<file path="src/rtl/pll_reset_sequencer.sv">
`default_nettype none
// ============================================================================
// Module   : pll_reset_sequencer
// Brief    : PLL reset pulse, lock qualification and ordered domain reset release
// Revision : 1.0
// ============================================================================
module pll_reset_sequencer #(
    parameter int PLL_RST_CYCLES = 16,
    parameter int LOCK_TIMEOUT   = 4096,
    parameter int STABLE_CYCLES  = 256,
    parameter int RELEASE_GAP    = 8,
    parameter int N_DOMAINS      = 3,
    parameter int MAX_RETRIES    = 4
) (
    input  logic                 clk_25MHz,
    input  logic                 reset,
    input  logic                 pll_locked,
    output logic                 pll_reset,
    output logic [N_DOMAINS-1:0] domain_rst,
    output logic                 all_ready,
    output logic [2:0]           retry_count,
    output logic                 fault
);

    localparam int C_MAX_A = (LOCK_TIMEOUT > STABLE_CYCLES) ? LOCK_TIMEOUT : STABLE_CYCLES;
    localparam int C_MAX_B = (RELEASE_GAP > PLL_RST_CYCLES) ? RELEASE_GAP : PLL_RST_CYCLES;
    localparam int C_TMAX  = (C_MAX_A > C_MAX_B) ? C_MAX_A : C_MAX_B;
    localparam int TW      = $clog2(C_TMAX) + 1;

    localparam logic [TW-1:0] c_rst_len    = TW'(PLL_RST_CYCLES);
    localparam logic [TW-1:0] c_to_last    = TW'(LOCK_TIMEOUT - 1);
    localparam logic [TW-1:0] c_stab_last  = TW'(STABLE_CYCLES - 1);
    localparam logic [TW-1:0] c_gap_last   = TW'(RELEASE_GAP - 1);
    localparam logic [2:0]    c_max_retry  = 3'(MAX_RETRIES);
    localparam logic [2:0]    c_last_dom   = 3'(N_DOMAINS - 1);

    typedef enum logic [2:0] {
        S_PLL_RST   = 3'd0,
        S_WAIT_LOCK = 3'd1,
        S_STABLE    = 3'd2,
        S_RELEASE   = 3'd3,
        S_RUN       = 3'd4,
        S_FAULT     = 3'd5
    } state_t;

    state_t                r_state;
    state_t                w_state;
    logic [TW-1:0]         r_timer;
    logic [TW-1:0]         w_timer;
    logic [2:0]            r_idx;
    logic [2:0]            w_idx;
    logic                  r_meta;
    logic                  r_locked_s;
    logic                  w_pll_reset;
    logic [N_DOMAINS-1:0]  w_domain_rst;
    logic                  w_all_ready;
    logic [2:0]            w_retry;
    logic                  w_fault;

    always_ff @(posedge clk_25MHz or posedge reset) begin
        if (reset) begin
            r_meta     <= 1'b0;
            r_locked_s <= 1'b0;
        end else begin
            r_meta     <= pll_locked;
            r_locked_s <= r_meta;
        end
    end

    always_ff @(posedge clk_25MHz or posedge reset) begin
        if (reset) begin
            r_state     <= S_PLL_RST;
            r_timer     <= '0;
            r_idx       <= '0;
            pll_reset   <= 1'b1;
            domain_rst  <= '1;
            all_ready   <= 1'b0;
            retry_count <= '0;
            fault       <= 1'b0;
        end else begin
            r_state     <= w_state;
            r_timer     <= w_timer;
            r_idx       <= w_idx;
            pll_reset   <= w_pll_reset;
            domain_rst  <= w_domain_rst;
            all_ready   <= w_all_ready;
            retry_count <= w_retry;
            fault       <= w_fault;
        end
    end

    always_comb begin
        w_state      = r_state;
        w_timer      = r_timer;
        w_idx        = r_idx;
        w_pll_reset  = pll_reset;
        w_domain_rst = domain_rst;
        w_all_ready  = all_ready;
        w_retry      = retry_count;
        w_fault      = fault;

        case (r_state)
            S_PLL_RST: begin
                w_pll_reset = 1'b1;
                if (r_timer == c_rst_len) begin
                    w_state     = S_WAIT_LOCK;
                    w_pll_reset = 1'b0;
                    w_timer     = '0;
                end else begin
                    w_timer = r_timer + 1'b1;
                end
            end

            S_WAIT_LOCK: begin
                if (r_locked_s) begin
                    w_state = S_STABLE;
                    w_timer = '0;
                end else if (r_timer == c_to_last) begin
                    w_pll_reset = 1'b1;
                    if (retry_count == c_max_retry) begin
                        w_state = S_FAULT;
                        w_fault = 1'b1;
                    end else begin
                        // The entry edge is the first cycle of the new pulse,
                        // so the timer starts at 1 to keep every pulse equal.
                        w_state = S_PLL_RST;
                        w_retry = retry_count + 3'd1;
                        w_timer = TW'(1);
                    end
                end else begin
                    w_timer = r_timer + 1'b1;
                end
            end

            S_STABLE: begin
                if (!r_locked_s) begin
                    w_state = S_WAIT_LOCK;
                    w_timer = '0;
                end else if (r_timer == c_stab_last) begin
                    w_state = S_RELEASE;
                    w_timer = '0;
                    w_idx   = '0;
                end else begin
                    w_timer = r_timer + 1'b1;
                end
            end

            S_RELEASE, S_RUN: begin
                if (!r_locked_s) begin
                    w_state      = S_PLL_RST;
                    w_pll_reset  = 1'b1;
                    w_domain_rst = '1;
                    w_all_ready  = 1'b0;
                    w_retry      = '0;
                    w_timer      = TW'(1);
                end else if (r_state == S_RUN) begin
                    w_all_ready = 1'b1;
                end else begin
                    if (r_timer == '0) begin
                        for (int i = 0; i < N_DOMAINS; i++) begin
                            if (3'(i) == r_idx) begin
                                w_domain_rst[i] = 1'b0;
                            end
                        end
                    end
                    if ((r_idx == c_last_dom) && (r_timer == '0)) begin
                        w_state = S_RUN;
                    end else if (r_timer == c_gap_last) begin
                        w_timer = '0;
                        w_idx   = r_idx + 3'd1;
                    end else begin
                        w_timer = r_timer + 1'b1;
                    end
                end
            end

            S_FAULT: begin
                w_pll_reset  = 1'b1;
                w_domain_rst = '1;
                w_all_ready  = 1'b0;
                w_fault      = 1'b1;
            end

            default: begin
                w_state = S_PLL_RST;
            end
        endcase
    end

endmodule
`default_nettype wire

</file>
<file path="config.mk">
export PLATFORM = ihp-sg13g2
export DESIGN_NAME = pll_reset_sequencer
export DESIGN_NICKNAME = d
export VERILOG_FILES = /design/src/rtl/pll_reset_sequencer.sv
export SDC_FILE = /design/constraint.sdc
export NUM_CORES = 1
export LEC_CHECK = 0
export BUFFER_PORTS_ARGS = -buffer_cell sg13g2_buf_1
export CORE_AREA = 22 22 114 117
export CTS_CLUSTER_DIAMETER = 150
export CTS_CLUSTER_SIZE = 8
export DETAILED_ROUTE_END_ITERATION = 16
export DIE_AREA = 0 0 136 139
export REMOVE_ABC_BUFFERS = 1
export SYNTH_ARGS = -nofsm -noshare
export SYNTH_HDL_FRONTEND = slang
export SYNTH_SLANG_ARGS = --single-unit
</file>
<file path="constraint.sdc">
create_clock -name clk_25MHz -period 1.5 [get_ports clk_25MHz]
set_clock_uncertainty 0.2 [all_clocks]
set_input_delay 0.225 -clock clk_25MHz [delete_from_list [all_inputs] [get_ports clk_25MHz]]
set_output_delay 0.225 -clock clk_25MHz [all_outputs]
set_load 0.01 [all_outputs]
</file>
==> results.env, run 1 <==
SWSHARE_PCT=31.90
POSTSYNTHREGISTERBITS=30
PLACE_INST=336
SYN_AREA_PER_CELL_UM2=14.15
SYNTH.YOSYS.WARNINGS=1
HOLDWS_NS=0.08334
DIE_WIDTH_UM=136
GPL.FINAL_WEIGHTED_CONGESTION=0.5143
CRIT_PATH_MAX_FANOUT=4
GR-USAGE-ALL-LAYERS_PCT=5.993
TIMING.FMAX_MHz=664.9
FLOORPLAN.ROWS=24
GRT_PASS1_WL_UM=12520
FINALSETUPVIOLCOUNT=5
VIAS_PER_CELL=6.208
CRITICAL_PATH_CLASS='flop to flop'
NETLIST_AREA_UM2=3665
FINAL-HOLD-VIOLATION-COUNT=0
COREAREA_UM2=8317
YS_SEQ_AREA_SHARE_PCT=40.10
CRIT-REG2REG-LAUNCH='r_timer[8]'
DIE-HEIGHT_UM=139
TOTAL_SWITCHING_POWER_mW=1.035
DETAIL_ROUTE.WL_PER_CELL_UM=21.64
STATUS='finished, violations left'
SYNTH.LIB_CELLS_USED.DISTINCT=31
H-TREE-DEPTH=3
FIRST_GLOBAL_VIAS=2212
HOLD_PATH_CLASS='flop to flop'
SLEW-LIMIT-HEADROOM_PCT=91.26
ANT_NETS=0
SETUP.WORST_PATH.END_CLASS='flop'
MAX-VDD-IR-DROP_uV=6102
REG2REG_SETUP_SLACK_NS=-0.004
TAPCELLS=0
CLOCK-SINKS=30
POWER_FRAC_SEQ_PCT=43.5
STATIC-LEAKAGE-POWER_nW=249.0
DETAILEDROUTE.FIRSTITERATIONVIOLATIONS=180
TIMING.CRITICAL_PATH.ARRIVAL_NS=1.41
FF2FF_PATH_DEPTH=8
REGTOREGENDPOINT='r_state[0]'
VIOLATIONS_IN_THE_FINAL_REPORTS='negative setup slack'
DIE_AREA_UM2=18900
HOLDPATHSTAGES=2
FINAL_CELL_COUNT_NO_FILL=365
SYNTH_CELLS=259
VIAS=2266
COMBINATIONALPOWERSHARE_PCT=43.9
ANTENNA-DIODE-COUNT=0
CRITPATHREQUIREDTIME_NS=1.41
WORSTSETUPSTARTPOINT='r_timer[8]'
POWER-PER-CELL-AREA_nW_PER_UM2=698.6
WORST-SLEW-PIN-TRANSITION_NS=0.2191
GRT_REMAINING_OVERFLOW=0
UNREPAIRED_SETUP_ENDPOINTS_AFTER_GLOBAL_ROUTING='yes'
STDCELL_AREA_UM2=4647
DRT_DRC_VIOLATIONS_LEFT=0
HOLD_PATH_END='domain_rst[1]'
DPL.HPWL_UM=6072
PLACED_CELL_AREA_UM2=4220
FLOORPLAN.INITIALDENSITY_PCT=44.07
PATH_CLK_SLEW_NS=0.04
CTS_MADE_BUFFERS=9
TIMING.CRITICAL_PATH.FROM_TYPE='flop'
INITIAL_ANTENNA_VIOLATION_COUNT=0
FINAL_NETS=368
PINS_OVER_THEIR_FANOUT_LIMIT=0
PERIOD_NEEDED_NS=1.504
FINAL_CRITICAL_PATH_SETUP_SLACK_NS=-0.003925
FINAL_LAYOUT_SIZE_SUFFIX_GT1_SHARE_PCT=15.07
AREA_GROWTH_SYN_TO_LAYOUT_PCT=26.78
CAP_VIOL_MAX_COUNT=0
LARGEST_NET_DEGREE_AT_THE_START_OF_GLOBAL_ROUTING=9
FINAL_MIN_PERIOD_OVER_CLOCK_PERIOD_PCT=100.3
WORST_SKEW_PAIR.LATE_LATENCY_NS=0.23
IO_PINS=12
CLOCK_TREE.ROOT_CELL='buf_4'
NUMPORTBUFFERS=11
TRITONCTS='built'
SLEW_VIOLATIONS=0
CLOCKPOWERSHARE_PCT=12.6
MAX-CLOCK-PATH-BUFFERS=2
DRT_PASS1_ITERATIONS=4
POWER.INTERNAL_mW=2.210
DETAIL_ROUTE.WIRELENGTH_UM=7900
WORST_HOLD_STARTPOINT='domain_rst[1]'
-- layout make-up --
class	instances	area [um^2]
Clock inverter	2	10.89
Fill cell	498	3671
Timing Repair Buffer	107	881.8
Sequential cell	30	1479
Multi-Input combinational cell	204	2074
Inverter	13	70.76
Clock buffer	9	130.6
-- logic make-up (layout without fill, tap and decap cells) --
| logic type | after synthesis | count (layout) | share of synthesized area [%] |
|---|---|---|---|
| muxes | 2 | 2 | 0.9902 |
| buffers and inverters | 25 | 131 | 5.396 |
| DFF | 30 | 30 | 40.10 |
| and+or+nand+nor | 124 | 124 | 31.78 |
| AOI/OAI and AO/OA | 78 | 78 | 21.73 |
-- worst max-delay path: stages (launching register included) --
cell      delay (ns)
dfrbpq_1        0.21
or4_1           0.25
nor3_2          0.13
buf_1           0.11
nand2_1         0.06
a22oi_1         0.09
nand4_1         0.10
buf_2           0.11
mux2_1          0.13
-- Yosys cell counts --
cell / count / area (um^2)
nor2_1: 27 / 196.0
a221oi_1: 3 / 43.55
a21oi_2: 1 / 14.52
nor2b_1: 7 / 63.50
mux2_1: 2 / 36.29
or3_1: 1 / 12.70
nand2b_2: 1 / 14.52
buf_8: 2 / 47.17
inv_1: 13 / 70.76
a21o_1: 16 / 203.2
nand3_1: 15 / 136.1
nand2b_1: 13 / 117.9
a22oi_1: 5 / 54.24
nor3_1: 8 / 72.58
nor4_1: 4 / 43.55
or4_2: 1 / 16.33
or2_2: 1 / 10.89
nand4_1: 11 / 119.8
a21oi_1: 18 / 163.3
nand3b_1: 3 / 38.10
nand2_1: 9 / 65.32
or4_1: 4 / 58.06
and3_1: 2 / 25.40
buf_1: 6 / 43.55
dfrbpq_1: 30 / 1470
nor3_2: 1 / 16.33
buf_2: 4 / 36.29
and2_1: 8 / 72.58
o21ai_1: 35 / 317.5
or2_1: 7 / 63.50
nor4_2: 1 / 21.77
-- registers in the layout (all words and copies together), names as in the netlist --
name         cells
pll_reset        1
r_timer         13
domain_rst       3
r_state          3
r_locked_s       1
fault            1
all_ready        1
r_meta           1
retry_count      3
r_idx            3
-- power by group through the flow --
stage | clock (mW) | sequential, mW | combinational, mW
floorplan | 0 | 1.48 | 0.755
global placement | 0 | 1.41 | 1.32
detailed placement | 0 | 1.41 | 1.33
CTS | 0.425 | 1.40 | 1.38
global route | 0.460 | 1.43 | 1.57
finish | 0.410 | 1.41 | 1.42
-- layout by cell type (no fill, tap or decap), types with 7 or more instances in the layout --
cell type,instances
or2_1,7
buf_2,18
buf_1,82
buf_4,12
nand2b_1,12
a21o_1,16
nand2_1,9
inv_1,15
a21oi_1,16
nor3_1,7
dfrbpq_1,25
nor2_1,26
o21ai_1,35
nand3_1,15
and2_1,7
nand4_1,11
-- worst max path at each step --
stage,to,slack [ns]
floorplan,r_timer[7],-0.21
global placement,r_timer[10],-0.04
detailed placement,r_timer[10],-0.07
CTS,r_timer[6],-0.002
global route,r_timer[11],-0.09
finish,r_state[0],-0.004
-- stage by stage --
step	TNS, ns	setup slack, ns	power, mW	utilization [%]
2_1_floorplan	-1.888	-0.2143	2.230	-
3_3_place_gp	-0.3635	-0.04119	2.733	50.74
3_5_place_dp	-0.5027	-0.06521	2.742	50.74
4_1_cts	-0.001628	-0.001628	3.204	54.45
5_1_grt	-1.255	-0.08866	3.457	55.87
6_report	-0.01353	-0.003925	3.246	55.87
-- per-layer routing --
layer / global-route usage (%) / up-vias / share of wire [%] / wire length (um)
Metal1: - / 1168 / - / -
Metal2: 15.39 / 1023 / 53 / 4182
Metal3: 9.222 / 75 / 41 / 3249
Metal4: 0 / 0 / 5.9 / 468
Metal5: 0 / - / 0 / 0
-- what timing repair did --
item | in CTS | in global routing
hold buffers | 2 | 0
setup endpoints to repair | 19 | 23
setup buffers | 10 | 6
hold endpoints to repair | 2 | 0
pin swaps | 12 | 20
cloned | 0 | 0
gates resized for setup | 9 | 16
Power figures use the tool's default switching activity.
==> inputs of run 2 (changes only) <==
==> constraint.sdc (replaced) <==
create_clock -name clk_25MHz -period 1.45 [get_ports clk_25MHz]
set_clock_uncertainty 0.2 [all_clocks]
set_input_delay 0.2175 -clock clk_25MHz [delete_from_list [all_inputs] [get_ports clk_25MHz]]
set_output_delay 0.2175 -clock clk_25MHz [all_outputs]
set_load 0.01 [all_outputs]
==> results.env, run 2 (synthesized netlist as in run 1, its figures left out) <==
STATUS='finished, violations left'  # unchanged
VIOLATIONS_IN_THE_FINAL_REPORTS='negative setup slack'  # unchanged
DETAIL_ROUTE.WIRELENGTH_UM=8001  # was 7900 um
MAX-VDD-IR-DROP_uV=7802  # was 6102 uV
HOLDPATHSTAGES=2  # unchanged
CLOCK_TREE.ROOT_CELL='buf_4'  # unchanged
VIAS_PER_CELL=5.908  # was 6.208
FINAL-HOLD-VIOLATION-COUNT=0  # unchanged
CRIT-REG2REG-LAUNCH='r_timer[2]'  # was r_timer[8]
DETAILROUTE.WIRELENGTH.METAL4_UM=452  # was 468 um
WORST_HOLD_STARTPOINT='domain_rst[1]'  # unchanged
INITIAL_ANTENNA_VIOLATION_COUNT=0  # unchanged
ANT_NETS=0  # unchanged
GPL.FINAL_WEIGHTED_CONGESTION=0.5141  # was 0.5143
TOP_REGISTER='r_timer'  # unchanged
TIMING.CRITICAL_PATH.FROM_TYPE='flop'  # unchanged
GR-USAGE-ALL-LAYERS_PCT=6.003  # was 5.993%
REG2REG_SETUP_SLACK_NS=-0.1  # was -0.004 ns
PINS_OVER_THEIR_FANOUT_LIMIT=0  # unchanged
FINAL_MIN_PERIOD_OVER_CLOCK_PERIOD_PCT=106.9  # was 100.3%
CLOCK-SINKS=30  # unchanged
TRITONCTS='built'  # unchanged
CRITICAL_PATH_CLASS='flop to flop'  # unchanged
PATH_CLK_SLEW_NS=0.04  # about the same
HOLD_PATH_CLASS='flop to flop'  # unchanged
METAL3_WIRELENGTH_UM=3227  # was 3249 um
COMMONEST_NON_FILL_NON_TAP_CELL_IN_THE_LAYOUT='buf_1'  # unchanged
CRITPATHREQUIREDTIME_NS=1.35  # was 1.41 ns
FILL_CELLS=489  # was 498
COREAREA_UM2=8317  # unchanged
PLACED_CELL_AREA_UM2=4405  # was 4220 um^2
WORST_SKEW_PAIR.LATE_LATENCY_NS=0.22  # was 0.23 ns
TIMING.FMAX_MHz=645.4  # was 664.9 MHz
AREA_GROWTH_SYN_TO_LAYOUT_PCT=30.94  # was 26.78%
FIRST_GLOBAL_VIAS=2236  # was 2212
TAPCELLS=0  # unchanged
TIMING.CRITICAL_PATH.ARRIVAL_NS=1.45  # was 1.41 ns
SLEW_VIOLATIONS=0  # unchanged
DRT_DRC_VIOLATIONS_LEFT=0  # unchanged
SLEW-LIMIT-HEADROOM_PCT=90.83  # was 91.26%
H-TREE-DEPTH=3  # unchanged
LARGEST_NET_DEGREE_AT_THE_START_OF_GLOBAL_ROUTING=9  # unchanged
FINALSETUPVIOLCOUNT=22  # was 5
POWER-PER-CELL-AREA_nW_PER_UM2=711.8  # was 698.6 nW/um^2
FLOORPLAN.INITIALDENSITY_PCT=44.07  # unchanged
DETAIL_ROUTE.WL_PER_CELL_UM=20.46  # was 21.64 um
CRIT_PATH_MAX_FANOUT=4  # unchanged
GRT_REMAINING_OVERFLOW=0  # unchanged
CTS_MADE_BUFFERS=9  # unchanged
PERIOD_NEEDED_NS=1.550  # was 1.504 ns
HOLDWS_NS=0.08272  # was 0.08334 ns
IO_PINS=12  # unchanged
FIN_TOTAL_PWR_mW=3.416  # was 3.246 mW
GRT_PASS1_WL_UM=12800  # was 12520 um
LAYOUT.CELLS.MOST_COMMON_LIST='102 x buf_1, 35 x o21ai_1, 26 x nor2_1, 26 x buf_2, 25 x dfrbpq_1'  # was 82 x buf_1, 35 x o21ai_1, 26 x nor2_1, 25 x dfrbpq_1, 18 x buf_2
DETAIL_ROUTE.WIRELENGTH.METAL2_UM=4280  # was 4182 um
UNREPAIRED_SETUP_ENDPOINTS_AFTER_GLOBAL_ROUTING='yes'  # unchanged
CAP_VIOL_MAX_COUNT=0  # unchanged
FINAL_LAYOUT_SIZE_SUFFIX_GT1_SHARE_PCT=14.83  # was 15.07%
SETUP.WORST_PATH.END_CLASS='flop'  # unchanged
REGTOREGENDPOINT='r_state[0]'  # unchanged
DRT_PASS1_ITERATIONS=4  # unchanged
FINAL_CRITICAL_PATH_SETUP_SLACK_NS=-0.09953  # was -0.003925 ns
DIE_AREA_UM2=18900  # unchanged
NUMPORTBUFFERS=11  # unchanged
FF2FF_PATH_DEPTH=8  # unchanged
WORST-SLEW-PIN-TRANSITION_NS=0.2299  # was 0.2191 ns
MAX-CLOCK-PATH-BUFFERS=2  # unchanged
DIE_WIDTH_UM=136  # unchanged
LARGEST_REG_FLOPS=13  # unchanged
PRE_CTS_WS_NS=-0.1300  # was -0.06521 ns
VIAS=2310  # was 2266
DPL.HPWL_UM=6088  # was 6072 um
FLOORPLAN.ROWS=24  # unchanged
STDCELL_AREA_UM2=4799  # was 4647 um^2
STATIC-LEAKAGE-POWER_nW=240.4  # was 249.0 nW
DIE-HEIGHT_UM=139  # unchanged
FINAL_NETS=394  # was 368
HOLD_PATH_END='domain_rst[1]'  # unchanged
ANTENNA-DIODE-COUNT=0  # unchanged
DETAILEDROUTE.FIRSTITERATIONVIOLATIONS=149  # was 180
[run 2: cell types whose count changed in the layout (fill, tap and decap cells not counted)]
cell,delta
nor4_2,-4
buf_2,+8
nor3_2,+1
buf_1,+20
buf_4,-2
nor4_1,+4
nor3_1,-1
[run 2: per-layer routing]
metal	global-route usage, %	share of wire, %	vias up
Metal5	0	0.51	-
Metal4	0.07366	5.6	2
Metal3	8.818	40	64
Metal2	15.89	53	1021
Metal1	-	-	1223
[run 2: repair_timing]
| item | in CTS | in global routing |
|---|---|---|
| endpoints found under the setup margin | 26 | 27 |
| pin swaps | 25 | 11 |
| hold buffers | 2 | 0 |
| resized for setup | 12 | 12 |
| hold endpoints to repair | 2 | 0 |
| gates cloned | 0 | 0 |
| setup buffers | 11 | 7 |
[run 2: cell type report]
cell class | instances | area [um^2] | area share [%]
Timing Repair Buffer | 133 | 1071 | 22.31
Clock buffer | 9 | 130.6 | 2.722
Clock inverter | 2 | 10.89 | 0.2268
Multi-Input combinational cell | 204 | 2038 | 42.46
Sequential cell | 30 | 1479 | 30.81
Inverter | 13 | 70.76 | 1.474
[run 2: per-stage QoR]
| step | TNS [ns] | instances | util, % |
|---|---|---|---|
| detailed placement | -1.824 | 360 | 52.97 |
| finish | -1.091 | 391 | 57.70 |
| floorplan | -2.816 | 247 | - |
| global route | -3.158 | 391 | 57.70 |
| global placement | -1.626 | 360 | 52.97 |
| CTS | -0.6892 | 384 | 56.52 |
[run 2: how the worst max path moves through the flow]
| stage | startpoint | to | cells past startpoint |
|---|---|---|---|
| after global placement | r_timer[1] | r_timer[12] | 8 |
| after CTS | r_timer[2] | r_timer[11] | 8 |
| after floorplan | r_state[1] | r_timer[7] | 6 |
| after detailed placement | r_timer[6] | r_state[0] | 8 |
| after global routing | r_timer[7] | r_state[0] | 9 |
| final | r_timer[2] | r_state[0] | 8 |
[run 2: report_power, final]
part / switching, mW / internal, mW / total [mW]
clock: 0.197 / 0.230 / 0.427
sequential: 0.0742 / 1.38 / 1.45
combinational: 0.821 / 0.718 / 1.54
[run 2: worst max-delay path, cell delays in order (launching register included)]
cell and delay, ns:
dfrbpq_2 0.19, or4_2 0.27, nor3_2 0.13, buf_1 0.11, nand2_1 0.05, a22oi_1 0.11, nand4_1 0.12, buf_2 0.12
mux2_1 0.13
==> inputs of run 3 (changes only) <==
--- a/config.mk
+++ b/config.mk
@@ -5,12 +5,12 @@
 export SDC_FILE = /design/constraint.sdc
 export NUM_CORES = 1
 export LEC_CHECK = 0
-export BUFFER_PORTS_ARGS = -buffer_cell sg13g2_buf_1
 export CORE_AREA = 22 22 114 117
 export CTS_CLUSTER_DIAMETER = 150
 export CTS_CLUSTER_SIZE = 8
 export DETAILED_ROUTE_END_ITERATION = 16
 export DIE_AREA = 0 0 136 139
+export DONT_BUFFER_PORTS = 1
 export REMOVE_ABC_BUFFERS = 1
 export SYNTH_ARGS = -nofsm -noshare
 export SYNTH_HDL_FRONTEND = slang
==> results.env, run 3 (synthesized netlist as in run 1, its figures left out) <==
FINAL-HOLD-VIOLATION-COUNT=0  # unchanged
WORSTSETUPSTARTPOINT='r_timer[7]'  # was r_timer[2]
MAX-VDD-IR-DROP_uV=12080  # was 7802 uV
MAX-CLOCK-PATH-BUFFERS=2  # unchanged
WORST_SKEW_PAIR.LATE_LATENCY_NS=0.22  # about the same
SLEW-LIMIT-HEADROOM_PCT=90.35  # was 90.83%
TIMING.FMAX_MHz=661.6  # was 645.4 MHz
HOLD_PATH_CLASS='input port to async pin'  # was flop to flop
FIN_TOTAL_PWR_mW=3.485  # was 3.416 mW
TOP_REGISTER='r_timer'  # unchanged
METAL3_WIRELENGTH_UM=3355  # was 3227 um
FF2FF_PATH_DEPTH=8  # unchanged
HOLDWS_NS=0.08609  # was 0.08272 ns
DIE-HEIGHT_UM=139  # unchanged
DRT_PASS1_ITERATIONS=4  # unchanged
SLEW_VIOLATIONS=0  # unchanged
ANTENNA-DIODE-COUNT=0  # unchanged
FINAL_LAYOUT_SIZE_SUFFIX_GT1_SHARE_PCT=20.70  # was 14.83%
FILL_CELLS=481  # was 489
DRT_DRC_VIOLATIONS_LEFT=0  # unchanged
CLOCK_TREE.ROOT_CELL='buf_4'  # unchanged
CRITICAL_PATH_CLASS='flop to flop'  # unchanged
PATH_CLK_SLEW_NS=0.04  # about the same
VIOLATIONS_IN_THE_FINAL_REPORTS='negative setup slack'  # unchanged
FINAL_NETS=375  # was 394
CRIT-REG2REG-LAUNCH='r_timer[7]'  # was r_timer[2]
COREAREA_UM2=8317  # unchanged
IO_PINS=12  # unchanged
LAYOUT.CELLS.MOST_COMMON_LIST='77 x buf_1, 35 x o21ai_1, 27 x dfrbpq_1, 26 x buf_2, 23 x nor2_1'  # was 102 x buf_1, 35 x o21ai_1, 26 x nor2_1, 26 x buf_2, 25 x dfrbpq_1
WORSTPATHCELLLIST='buf_2, nand3_1, nor3_2, buf_2, and2_1, or3_1, nand4_1, mux2_1'  # was or4_2, nor3_2, buf_1, nand2_1, a22oi_1, nand4_1, buf_2, mux2_1
STDCELL_AREA_UM2=4805  # was 4799 um^2
H-TREE-DEPTH=3  # unchanged
CLOCKPOWERSHARE_PCT=12.2  # was 12.5%
AREA_GROWTH_SYN_TO_LAYOUT_PCT=31.09  # was 30.94%
LARGEST_NET_DEGREE_AT_THE_START_OF_GLOBAL_ROUTING=9  # unchanged
PLACED_CELL_AREA_UM2=4355  # was 4405 um^2
PINS_OVER_THEIR_FANOUT_LIMIT=0  # unchanged
CRITICAL-PATH-MAX-STAGE-DELAY_NS=0.19  # was 0.27 ns
CRIT_PATH_FREQUENT_CELL='buf_2'
GRT_PASS1_WL_UM=12670  # was 12800 um
ENDPOINT='r_state[0]'  # unchanged
STATUS='finished, violations left'  # unchanged
INITIAL_ANTENNA_VIOLATION_COUNT=0  # unchanged
SWSHARE_PCT=32.39  # was 31.97%
ANT_NETS=0  # unchanged
MULTIINPUTGATEAREA_UM2=2123  # was 2038 um^2
PRE_CTS_WS_NS=-0.09287  # was -0.1300 ns
WORST-SLEW-PIN-TRANSITION_NS=0.2420  # was 0.2299 ns
POWER-PER-CELL-AREA_nW_PER_UM2=725.4  # was 711.8 nW/um^2
LARGEST_REG_FLOPS=13  # unchanged
GRT_REMAINING_OVERFLOW=0  # unchanged
FINAL_MIN_PERIOD_OVER_CLOCK_PERIOD_PCT=104.2  # was 106.9%
PERIOD_NEEDED_NS=1.511  # was 1.550 ns
WORST_PATH_MAX_DELAY_CELL='dfrbpq_2'  # was or4_2
POWER.INTERNAL_mW=2.356  # was 2.324 mW
FINAL-SEQ-AREA_UM2=1475  # was 1479 um^2
COMBINATIONALPOWERSHARE_PCT=46.1  # was 45.0%
FIRST_GLOBAL_VIAS=2210  # was 2236
REGTOREGENDPOINT='r_state[0]'  # unchanged
DETAILROUTE.WIRELENGTH.METAL4_UM=298  # was 452 um
VIAS_PER_CELL=6.081  # was 5.908
REG2REG_SETUP_SLACK_NS=-0.06  # was -0.1 ns
TIMING.CRITICAL_PATH.ARRIVAL_NS=1.42  # was 1.45 ns
POWER_FRAC_SEQ_PCT=41.7  # was 42.4%
STATIC-LEAKAGE-POWER_nW=243.6  # was 240.4 nW
FINAL_CRITICAL_PATH_SETUP_SLACK_NS=-0.06144  # was -0.09953 ns
GPL.FINAL_WEIGHTED_CONGESTION=0.4772  # was 0.5141
FLOORPLAN.ROWS=24  # unchanged
CRITPATHREQUIREDTIME_NS=1.36  # was 1.35 ns
FINALSETUPVIOLCOUNT=16  # was 22
UNREPAIRED_SETUP_ENDPOINTS_AFTER_GLOBAL_ROUTING='yes'  # unchanged
TIMING.CRITICAL_PATH.FROM_TYPE='flop'  # unchanged
DIE_WIDTH_UM=136  # unchanged
CLOCK-SINKS=30  # unchanged
DETAIL_ROUTE.WL_PER_CELL_UM=21.27  # was 20.46 um
FINAL_CORE_UTIL_PCT=57.77  # was 57.70%
NUMPORTBUFFERS=0  # was 11
GR-USAGE-ALL-LAYERS_PCT=5.976  # was 6.003%
DETAIL_ROUTE.WIRELENGTH_UM=7913  # was 8001 um
DETAILEDROUTE.FIRSTITERATIONVIOLATIONS=148  # was 149
TAPCELLS=0  # unchanged
TRITONCTS='built'  # unchanged
COMMONEST_NON_FILL_NON_TAP_CELL_IN_THE_LAYOUT='buf_1'  # unchanged
CAP_VIOL_MAX_COUNT=0  # unchanged
DIE_AREA_UM2=18900  # unchanged
ROUTE.TOP_LAYER_USED='Metal4'  # was Metal5
VIAS=2262  # was 2310
CTS_MADE_BUFFERS=9  # unchanged
SETUP.WORST_PATH.END_CLASS='flop'  # unchanged
DPL.HPWL_UM=6103  # was 6088 um
CRIT_PATH_MAX_FANOUT=4  # unchanged
DETAIL_ROUTE.WIRELENGTH.METAL2_UM=4258  # was 4280 um
FLOORPLAN.INITIALDENSITY_PCT=44.07  # unchanged
TOTAL_SWITCHING_POWER_mW=1.129  # was 1.092 mW
run 3: cell count changes in the layout (fill, tap and decap cells not counted), sizes merged:
cell / previous run / this run
buf: 140 / 121
run 3: worst min path at each step:
| stage | slack (ns) | startpoint | end |
|---|---|---|---|
| after global routing | 0.09 | reset | r_meta |
| final | 0.09 | reset | r_idx[2] |
| after CTS | 0.09 | reset | r_meta |
| after floorplan | -0.02 | r_meta | r_locked_s |
| after global placement | -0.01 | r_meta | r_locked_s |
| after detailed placement | -0.01 | r_meta | r_locked_s |
run 3: power groups by stage:
stage	Combinational, mW	Clock [mW]	Sequential (mW)
after detailed placement	1.44	0	1.46
after floorplan	0.781	0	1.53
after global routing	1.75	0.476	1.46
after CTS	1.53	0.445	1.45
final	1.61	0.427	1.45
after global placement	1.43	0	1.45
run 3: stage by stage:
step,TNS (ns),std cells
3_5_place_dp,-0.7934,347
4_1_cts,-0.3690,371
5_1_grt,-2.731,372
2_1_floorplan,-2.816,247
6_report,-0.5100,372
3_3_place_gp,-0.4412,347
run 3: routing by layer:
layer | global-route usage [%] | up-vias
Metal5 | 0 | -
Metal2 | 15.37 | 1031
Metal4 | 0.09821 | 0
Metal1 | - | 1177
Metal3 | 9.107 | 54
run 3: worst max-delay path: cells and delay by family (launching register included):
| family | cells | cell delay [ns] |
|---|---|---|
| simple gates | 5 | 0.61 |
| mux | 1 | 0.18 |
| flops | 1 | 0.19 |
| buf+inv | 2 | 0.22 |
run 3: cell type report:
cell class	count	share of cell area (%)
inverter	13	1.473
clock inverter	2	0.2266
sequential	30	30.70
multi-input combinational	204	44.18
timing repair buffer	114	20.69
clock buffer	9	2.719
run 3: repair_timing:
item / 4_1_cts / 5_1_grt
setup endpoints to repair: 21 / 27
pin swaps: 29 / 22
hold buffers: 2 / 0
setup buffers: 12 / 2
gates resized for setup: 25 / 20
hold endpoints to repair: 2 / 0
